$ cat config.mk
export PLATFORM = asap7
export DESIGN_NAME = qvalue_scan_flat
export DESIGN_NICKNAME = d
export VERILOG_FILES = /design/src/rtl/qvalue_scan_pkg.sv /design/src/rtl/qvalue_scan_if.sv /design/src/rtl/qvalue_scan.sv /design/src/flat_wrapper.sv
export SDC_FILE = /design/constraint.sdc
export NUM_CORES = 1
export LEC_CHECK = 0
export BUFFER_PORTS_ARGS = -buffer_cell BUFx4_ASAP7_75t_R
export CAP_MARGIN = 20
export CORE_ASPECT_RATIO = 0.75
export CORE_MARGIN = 1.2
export CORE_UTILIZATION = 61
export CORNER = BC
export DETAILED_ROUTE_END_ITERATION = 16
export GPL_ROUTABILITY_DRIVEN = 0
export PLACE_DENSITY_LB_ADDON = 0.1
export SLEW_MARGIN = 20
export SYNTH_ARGS = -nofsm -noshare
export SYNTH_HDL_FRONTEND = slang
export SYNTH_SLANG_ARGS = --single-unit
$ cat constraint.sdc
# times in ps, capacitances in fF
create_clock -name clock -period 710 [get_ports clock]
set_input_delay 71 -clock clock [delete_from_list [all_inputs] [get_ports clock]]
set_output_delay 71 -clock clock [all_outputs]
set_load 3 [all_outputs]
$ cat src/rtl/qvalue_scan_pkg.sv
// Shared memory-map constants and scan FSM state type for the Q-value scanner.
// State set widens when QSCAN_WRITEBACK_EN is defined.
package qvalue_scan_pkg;

    localparam int unsigned MEM_WIDTH  = 8;
    localparam int unsigned WORD_WIDTH = 16;

    localparam logic [10:0] NEIGHBOR_ID_BASE     = 11'h048;
    localparam logic [10:0] QVALUE_BASE          = 11'h1C8;
    localparam logic [10:0] BETTERNBR_BASE       = 11'h668;
    localparam logic [10:0] NBR_COUNT_ADDR       = 11'h68A;
    localparam logic [10:0] BETTERNBR_COUNT_ADDR = 11'h68C;

    typedef enum logic [2:0] {
        ST_IDLE,
        ST_RD_CNT,
        ST_RD_Q,
        ST_RD_ID,
        ST_DONE
`ifdef QSCAN_WRITEBACK_EN
        , ST_WB_ID
        , ST_WB_CNT
`endif
    } state_t;

endpackage

$ cat src/rtl/qvalue_scan_if.sv
// Request/result handshake plus node-memory port of the Q-value scanner.
// master = scanner side, slave = requester/memory side.
interface qvalue_scan_if #(
    parameter int unsigned ADDR_W = 11,
    parameter int unsigned WORD_W = 16
);
    logic              start;
    logic              busy;
    logic              done;
    logic              best_valid;
    logic [WORD_W-1:0] best_id;
    logic [WORD_W-1:0] best_q;
    logic [5:0]        best_idx;
    logic [ADDR_W-1:0] address;
    logic              wr_en;
    logic [WORD_W-1:0] data_in;
    logic [WORD_W-1:0] data_out;

    modport master (
        input  start, data_out,
        output busy, done, best_valid, best_id, best_q, best_idx,
        output address, wr_en, data_in
    );

    modport slave (
        output start, data_out,
        input  busy, done, best_valid, best_id, best_q, best_idx,
        input  address, wr_en, data_in
    );
endinterface

$ cat src/rtl/qvalue_scan.sv
// Scans the neighbor table for the highest unsigned Q-value and reports the winner.
// Define QSCAN_WRITEBACK_EN to write the winner into betterneighbors[0]/betterneighborCount.
module qvalue_scan
    import qvalue_scan_pkg::*;
#(
    parameter int unsigned MAX_NBR = 64,
    parameter int unsigned ADDR_W  = 11,
    parameter int unsigned WORD_W  = 16
) (
    input  logic            clock,
    input  logic            nrst,
    qvalue_scan_if.master   bus
);

    localparam int unsigned CNT_W = $clog2(MAX_NBR + 1);

    state_t            state, state_next;
    logic [CNT_W-1:0]  nbr_cnt;
    logic [CNT_W-1:0]  idx;
    logic [CNT_W-1:0]  cnt_clamped;
    logic [WORD_W-1:0] q_cand;
    logic              take;
    logic              last;

    always_comb begin
        if (bus.data_out > WORD_W'(MAX_NBR))
            cnt_clamped = CNT_W'(MAX_NBR);
        else
            cnt_clamped = bus.data_out[CNT_W-1:0];
    end

    // Index 0 always seeds the result; afterwards only a strictly larger Q wins.
    assign take = (idx == '0) || (q_cand > bus.best_q);
    assign last = ((idx + CNT_W'(1)) == nbr_cnt);

    always_comb begin
        state_next  = state;
        bus.address = '0;
        bus.wr_en   = 1'b0;
        bus.data_in = '0;
        bus.busy    = 1'b1;
        bus.done    = 1'b0;
        case (state)
            ST_IDLE: begin
                bus.busy = 1'b0;
                if (bus.start)
                    state_next = ST_RD_CNT;
            end
            ST_RD_CNT: begin
                bus.address = ADDR_W'(NBR_COUNT_ADDR);
                if (cnt_clamped == '0) begin
`ifdef QSCAN_WRITEBACK_EN
                    state_next = ST_WB_CNT;
`else
                    state_next = ST_DONE;
`endif
                end else begin
                    state_next = ST_RD_Q;
                end
            end
            ST_RD_Q: begin
                bus.address = ADDR_W'(QVALUE_BASE) + ADDR_W'({idx, 1'b0});
                state_next  = ST_RD_ID;
            end
            ST_RD_ID: begin
                bus.address = ADDR_W'(NEIGHBOR_ID_BASE) + ADDR_W'({idx, 1'b0});
                if (last) begin
`ifdef QSCAN_WRITEBACK_EN
                    state_next = ST_WB_ID;
`else
                    state_next = ST_DONE;
`endif
                end else begin
                    state_next = ST_RD_Q;
                end
            end
`ifdef QSCAN_WRITEBACK_EN
            ST_WB_ID: begin
                bus.address = ADDR_W'(BETTERNBR_BASE);
                bus.wr_en   = 1'b1;
                bus.data_in = bus.best_id;
                state_next  = ST_WB_CNT;
            end
            ST_WB_CNT: begin
                bus.address = ADDR_W'(BETTERNBR_COUNT_ADDR);
                bus.wr_en   = 1'b1;
                bus.data_in = bus.best_valid ? WORD_W'(1) : '0;
                state_next  = ST_DONE;
            end
`endif
            ST_DONE: begin
                bus.done   = 1'b1;
                state_next = ST_IDLE;
            end
            default: state_next = ST_IDLE;
        endcase
    end

    always_ff @(posedge clock or negedge nrst) begin
        if (!nrst) begin
            state          <= ST_IDLE;
            nbr_cnt        <= '0;
            idx            <= '0;
            q_cand         <= '0;
            bus.best_valid <= 1'b0;
            bus.best_id    <= '0;
            bus.best_q     <= '0;
            bus.best_idx   <= '0;
        end else begin
            state <= state_next;
            case (state)
                ST_IDLE: begin
                    if (bus.start) begin
                        idx            <= '0;
                        bus.best_valid <= 1'b0;
                        bus.best_id    <= '0;
                        bus.best_q     <= '0;
                        bus.best_idx   <= '0;
                    end
                end
                ST_RD_CNT: nbr_cnt <= cnt_clamped;
                ST_RD_Q:   q_cand  <= bus.data_out;
                ST_RD_ID: begin
                    if (take) begin
                        bus.best_q     <= q_cand;
                        bus.best_id    <= bus.data_out;
                        bus.best_idx   <= 6'(idx);
                        bus.best_valid <= 1'b1;
                    end
                    idx <= idx + CNT_W'(1);
                end
                default: ;
            endcase
        end
    end

endmodule
$ cat src/flat_wrapper.sv
// flat-port wrapper written by rule: the top's interface ports become plain ports
module qvalue_scan_flat import qvalue_scan_pkg::*;
#(
    parameter int unsigned MAX_NBR = 64,
    parameter int unsigned ADDR_W  = 11,
    parameter int unsigned WORD_W  = 16
)
  (clock, nrst, bus_start, bus_data_out, bus_busy, bus_done, bus_best_valid, bus_best_id, bus_best_q, bus_best_idx, bus_address, bus_wr_en, bus_data_in);
  qvalue_scan_if #(.ADDR_W(ADDR_W), .WORD_W(WORD_W)) bus_i ();
  input  logic clock;
  input  logic nrst;
  input wire logic [$bits(bus_i.start)-1:0] bus_start;
  input wire logic [$bits(bus_i.data_out)-1:0] bus_data_out;
  output wire logic [$bits(bus_i.busy)-1:0] bus_busy;
  output wire logic [$bits(bus_i.done)-1:0] bus_done;
  output wire logic [$bits(bus_i.best_valid)-1:0] bus_best_valid;
  output wire logic [$bits(bus_i.best_id)-1:0] bus_best_id;
  output wire logic [$bits(bus_i.best_q)-1:0] bus_best_q;
  output wire logic [$bits(bus_i.best_idx)-1:0] bus_best_idx;
  output wire logic [$bits(bus_i.address)-1:0] bus_address;
  output wire logic [$bits(bus_i.wr_en)-1:0] bus_wr_en;
  output wire logic [$bits(bus_i.data_in)-1:0] bus_data_in;
  assign bus_i.start = bus_start;
  assign bus_i.data_out = bus_data_out;
  assign bus_busy = bus_i.busy;
  assign bus_done = bus_i.done;
  assign bus_best_valid = bus_i.best_valid;
  assign bus_best_id = bus_i.best_id;
  assign bus_best_q = bus_i.best_q;
  assign bus_best_idx = bus_i.best_idx;
  assign bus_address = bus_i.address;
  assign bus_wr_en = bus_i.wr_en;
  assign bus_data_in = bus_i.data_in;
  qvalue_scan #(.MAX_NBR(MAX_NBR), .ADDR_W(ADDR_W), .WORD_W(WORD_W)) u_core (.clock(clock), .nrst(nrst), .bus(bus_i));
endmodule
==> impl_metrics.yaml, run 1 <==
sta:
  tns_ps: 0
  slew_violations: 0
  min_period_ps: 373
  max_freq_mhz: 2680
  holdWs_ps: 32.3
  fin_crit_sh_pct: 52.6
  fin_worst_skew_ps: 3.11
  rsz0062_at_grt: "false"
  tightest_slew_ps: 224
  setup_viol: 0
  slew-limit-headroom_pct: 29.9
  final_hold_viol_count: 0
drt:
  wl_m4_um: 161
  vias: 4119
  firstDrtPassIters: 4
  drt_iter0_markers: 75
  route.detailed.drc: 0
  routed_wirelength_um: 1140
  post_drt_wl_per_cell_um: 1.89
  routedLengthm2_um: 443
  via_per_inst: 6.81
  wl_m3_um: 507
  ant_nets: 0
clock_tree:
  cts-htree-levels: 3
  tritoncts: "done"
  post_cts_resized: 0
  cts_hold_buf: 0
  cts-root-buf: "BUFx4"
  postCtsSetupBuffers: 0
  cts.sinks: 72
  ctsLongestPathBuffers: 2
  clk_latency_ps: 48
  cts_inserted_buffers: 9
  clk_pin_slew_ps: 18
global_routing:
  grt_pass1_vias: 3694
  grt_pass1_wl_um: 1840
  grt-busiest-layer: "M2"
  m3_usage_pct: 16.4
  grt_max_degree: 73
  grt_usage_pct: 9.42
  grtUsagem2_pct: 23.6
  grt_overflow: 0
  grtUsagem4_pct: 4.49
synth:
  synthFlopType: "DFFASRHQNx1"
  synth_compound_area_share_pct: 21.7
  synth_warnings: 1
  async_flop_share_pct: 100
  syn_avg_cell_area_um2: 0.146
  synthAdderAreaFrac_pct: 0.441
  synthDistinctLibCells: 40
  yosys.area_share.simple_pct: 14.6
  synthTopCellsByCount: "DFFASRHQNx1, INVx1, AO21x1, AO22x2"
  synth-xor-area-share_pct: 6.57
  synth_top_cell_by_area: "DFFASRHQNx1"
  yosysMostFrequentCell: "DFFASRHQNx1"
  syn_inst: 408
  seq_area_frac_synth_pct: 45.9
  yosys-top-cells-area: "DFFASRHQNx1, AO22x2, AO21x1"
  syn-cell-area_um2: 59.5
  synth_top_area_share_pct: 45.9
  synth-seq-cells: 72
  synth_comb_area_leader: "compound AO/OA/AOI/OAI gates"
finish:
  syn2layout_area_growth_pct: 18.7
  nets: 557
  post-route-util_pct: 74.4
  layout-drive-gt1-share_pct: 32.6
  antenna_cells: 0
floorplan:
  start_util_pct: 62.7
  core_um2: 94.9
  die_y_um: 11.0
  io_pins: 88
  die_x_um: 13.8
  rows: 31
  dieArea_um2: 151
placed_design:
  hpwl_um: 873
  io_buffers: 69
pwr:
  pwr_density_cell_nw_per_um2: 9140
  p_leak_nw: 36.1
  peakVddDrop_v: 0.00192
setup_path:
  end_kind: "primary output"
  arrival_ps: 302
  cp-startpoint: "u_core.state[1]"
  crit_type: "flip-flop to primary output"
  r2r_cells: 6
  reg2reg_from: "u_core.state[2]"
  crit_path_start_kind: "flip-flop"
  crit_fanout: 35
  critPathRequiredTime_ps: 639
outcome:
  outcome: "completed"
job:
  cap_violations: 0
hold_path:
  min_path_type: "input port to asynchronous set/reset pin"
[worst max-delay path: stages (launching register included)]
cell,delay [ps]
DFFASRHQNx1,53
INVx1,26
AND3x1,102
AND3x1,35
AO21x1,14
BUFx4,19
[cells by family (layout without fill, tap and decap cells)]
group | Yosys count | after routing
fa+ha+maj | 2 | 2
simple gates | 94 | 94
buf+inv | 106 | 153
other cells | 2 | 90
xor+xnor | 24 | 24
compound gates | 108 | 108
flops | 72 | 72
[routing by layer]
layer  share of wire, %  vias to the layer above
M1                    -                     1501
M7                    0                        -
M2                   39                     2230
M5                  2.5                        0
M6                    0                        0
M4                   14                       50
M3                   44                      338
[state kept, by name (all words and copies together), names as in the netlist]
signal	flops
u_core.bus.best_idx	6
u_core.state	3
u_core.idx	7
u_core.bus.best_q	16
u_core.bus.best_id	16
u_core.bus.best_valid	1
u_core.q_cand	16
u_core.nbr_cnt	7
[cell usage in the layout (no fill, tap or decap), types with 4 or more instances in the layout]
master,netlist,routed
BUFx4,0,78
DFFASRHQNx1,72,72
TIEHIx1,1,72
INVx1,67,67
AO21x1,35,35
AO22x2,31,31
NOR2x1,28,28
TIELOx1,1,18
XNOR2x2,17,17
AND3x1,14,14
NAND2x1,14,14
AND2x2,10,10
OA21x2,8,8
OAI21x1,7,7
OR3x1,6,6
AO22x1,6,6
OR2x2,5,5
OA211x2,5,5
AO32x1,5,5
OR4x1,5,5
XNOR2x1,4,4
AND4x1,4,4
OAI22x1,4,4
[report_power, final]
part           internal [W]  total [W]  leakage [nW]  switching, W
combinational      0.000162   0.000311          26.3      0.000149
clock             0.0000536   0.000112          1.47     0.0000589
sequential         0.000191   0.000221          8.33     0.0000301
[metrics by stage]
stage / setup WS (ps) / cells / power (W) / instance area [um2]
final: 337 / 605 / 0.000645 / 70.6
after global routing: 323 / 605 / 0.000666 / 70.6
after CTS: 335 / 605 / 0.000647 / 70.6
after detailed placement: 388 / 589 / 0.000537 / 68.8
after global placement: 395 / 589 / 0.000534 / 68.8
after floorplan: 463 / 496 / 0.000461 / 63.3
[cell type report]
| cell class | count | area [um2] |
|---|---|---|
| inverter | 68 | 2.99 |
| fill | 506 | 24.3 |
| sequential | 72 | 27.3 |
| timing repair buffer | 69 | 7.04 |
| tie | 90 | 3.94 |
| clock buffer | 11 | 1.39 |
| tap | 62 | 1.81 |
| clock inverter | 5 | 0.437 |
| multi-input combinational | 228 | 25.7 |
[path summary, 6_finish.rpt]
check | endpoint | slack [ps]
max reg2reg | u_core.bus.best_id[7] | 421
max | bus_address[8] | 337
min in group clock | u_core.bus.best_idx[4] | 39
max in group asynchronous | u_core.bus.best_id[8] | 624
min | u_core.bus.best_q[15] | 32
min reg2reg | u_core.bus.best_idx[4] | 39
No activity file was read; power rests on OpenSTA's default activity.
==> inputs of run 2 (changes only) <==
--- a/config.mk
+++ b/config.mk
@@ -9,7 +9,7 @@
 export CAP_MARGIN = 20
 export CORE_ASPECT_RATIO = 0.75
 export CORE_MARGIN = 1.2
-export CORE_UTILIZATION = 61
+export CORE_UTILIZATION = 57
 export CORNER = BC
 export DETAILED_ROUTE_END_ITERATION = 16
 export GPL_ROUTABILITY_DRIVEN = 0
==> constraint.sdc (replaced) <==
# times in ps, capacitances in fF
create_clock -name clock -period 350 [get_ports clock]
set_input_delay 35 -clock clock [delete_from_list [all_inputs] [get_ports clock]]
set_output_delay 35 -clock clock [all_outputs]
set_load 3 [all_outputs]
==> run 2 against run 1 <==
Compared with the run above: the flow now finishes with violations (hold timing); critical path type unchanged; cell count increased by 0.50%; routed wire length up 5.0%; largest cell class unchanged; register-to-register slack worse by 350 ps; sequential share of layout area decreased by 0.19 points; sequential power rose by 100%; clock skew rose by 0.44 ps; clock power is 120% higher; first-iteration DRC count increased by 79%; critical path depth up 1; highest routed layer unchanged.
==> impl_metrics.yaml, run 2 (same netlist as run 1, synthesis figures left out) <==
outcome:
  outcome: "finished with violations"
  violations: "hold timing"
sta:
  holdWs_ps: -7.29
  setup_viol: 0
  slew_violations: 0
  fin_worst_skew_ps: 3.55
  max_freq_mhz: 3310
  tightest_slew_ps: 227
  final_hold_viol_count: 7
  rsz0062_at_grt: "false"
  fin_crit_sh_pct: 86.3
  tns_ps: 0
  slew-limit-headroom_pct: 29.1
  min_period_ps: 302
placed_design:
  placed_cells: 592
  hpwl_um: 891
  io_buffers: 69
floorplan:
  io_pins: 88
  core_um2: 101
  dieArea_um2: 160
  die_x_um: 14.2
  die_y_um: 11.2
  start_util_pct: 58.8
  rows: 32
setup_path:
  max_stage_delay_ps: 70
  cp_slowest_cell: "DFFASRHQNx1"
  critPathRequiredTime_ps: 315
  crit_type: "flip-flop to primary output"
  end_kind: "primary output"
  arrival_ps: 267
  crit_fanout: 9
  crit_chain: "OR3x1 > NAND2x1 > XNOR2x2 > AND2x2 > OR3x1 > BUFx4"
  crit_top_cell: "OR3x1"
  crit_path_start_kind: "flip-flop"
drt:
  route.detailed.drc: 0
  routed_wirelength_um: 1200
  ant_nets: 0
  firstDrtPassIters: 4
  post_drt_wl_per_cell_um: 1.97
  drt_iter0_markers: 134
  via_per_inst: 6.79
  vias: 4131
finish:
  top_regs: "u_core.bus.best_id: 16 flops, u_core.bus.best_q: 16 flops, u_core.q_cand: 16 flops"
  final_cell_mix: "BUFx4, DFFASRHQNx1, TIEHIx1"
  final_common_cell: "BUFx4"
  antenna_cells: 0
  syn2layout_area_growth_pct: 19.3
  post-route-util_pct: 70.1
  nets: 558
  layout-drive-gt1-share_pct: 32.7
  layout.cells.non_filler: 608
  num-fill-cells: 550
clock_tree:
  cts_inserted_buffers: 9
  postCtsSetupBuffers: 0
  cts-htree-levels: 3
  cts_hold_buf: 0
  clk_latency_ps: 48
  ctsLongestPathBuffers: 2
  clk_pin_slew_ps: 18
  tritoncts: "done"
  cts-root-buf: "BUFx4"
  post_cts_resized: 0
  cts.sinks: 72
global_routing:
  grt_max_degree: 73
  grt_pass1_vias: 3796
  grt_pass1_wl_um: 1910
  grt_usage_pct: 9.44
  grt_overflow: 0
hold_path:
  min_path_type: "input port to asynchronous set/reset pin"
job:
  cap_violations: 0
pwr:
  pwr_density_cell_nw_per_um2: 18800
  p_leak_nw: 36.4
  peakVddDrop_v: 0.00626
## run 2: cell types whose count changed in the layout (fill, tap and decap cells not counted)
cell	previous run	this run
INVx5	1	0
BUFx8	0	1
INVx4	3	1
BUFx12	2	3
INVx3	1	2
BUFx3	0	1
## run 2: power by group
| group | switching [W] | total (W) | internal [W] | leakage, nW |
|---|---|---|---|---|
| clock | 0.000115 | 0.000251 | 0.000136 | 1.69 |
| sequential | 0.0000617 | 0.000450 | 0.000389 | 8.33 |
| combinational | 0.000307 | 0.000636 | 0.000329 | 26.4 |
## run 2: layer usage
metal  routed length (um)  vias to the layer above  share of wire, %  track usage (%)
M1                      -                     1505                 -                -
M2                    451                     2248                38             23.0
M3                    532                      329                44             17.2
M4                    179                       49                15             4.18
M5                     37                        0               3.1             2.21
M6                      0                        0                 0                0
M7                      0                        -                 0                0
## run 2: area by class of cell
| cell class | instances | area (um2) | share of cell area (%) |
|---|---|---|---|
| clock inverter | 3 | 0.233 | 0.329 |
| timing repair buffer | 70 | 7.13 | 10.0 |
| clock buffer | 13 | 1.79 | 2.53 |
| multi-input combinational | 228 | 25.7 | 36.3 |
| sequential | 72 | 27.3 | 38.5 |
| tap | 64 | 1.87 | 2.63 |
| inverter | 68 | 2.99 | 4.21 |
| tie | 90 | 3.94 | 5.55 |
## run 2: final timing paths
kind,startpoint,end,slack [ps],depth (start not counted)
max,u_core.idx[3],bus_address[7],48,6
min,nrst,u_core.bus.best_id[7],-7,1
max reg2reg,u_core.state[2],u_core.bus.best_id[13],69,6
min reg2reg,u_core.bus.best_idx[4],u_core.bus.best_idx[4],39,1
max in group asynchronous,nrst,u_core.state[2],284,1
min in group clock,bus_data_out[9],u_core.bus.best_id[9],4,2
## run 2: worst max-delay path, delay by kind of cell (launching register included)
family	cells	cell delay, ps
and+or+nand+nor	4	94
xor gates and xnor gates	1	31
DFF	1	70
buffers and inverters	1	20
## run 2: stage by stage
| step | power [W] | setup slack (ps) | cell area (um2) | hold slack [ps] |
|---|---|---|---|---|
| after floorplan | 0.000935 | 115 | 63.3 | 18.1 |
| after global placement | 0.00109 | 79.2 | 68.9 | 40.0 |
| final | 0.00134 | 48.0 | 71.0 | -7.29 |
| after detailed placement | 0.00109 | 75.5 | 68.9 | 39.2 |
| after global routing | 0.00138 | 41.9 | 71.0 | 1.86 |
| after CTS | 0.00134 | 50.4 | 71.0 | 3.78 |
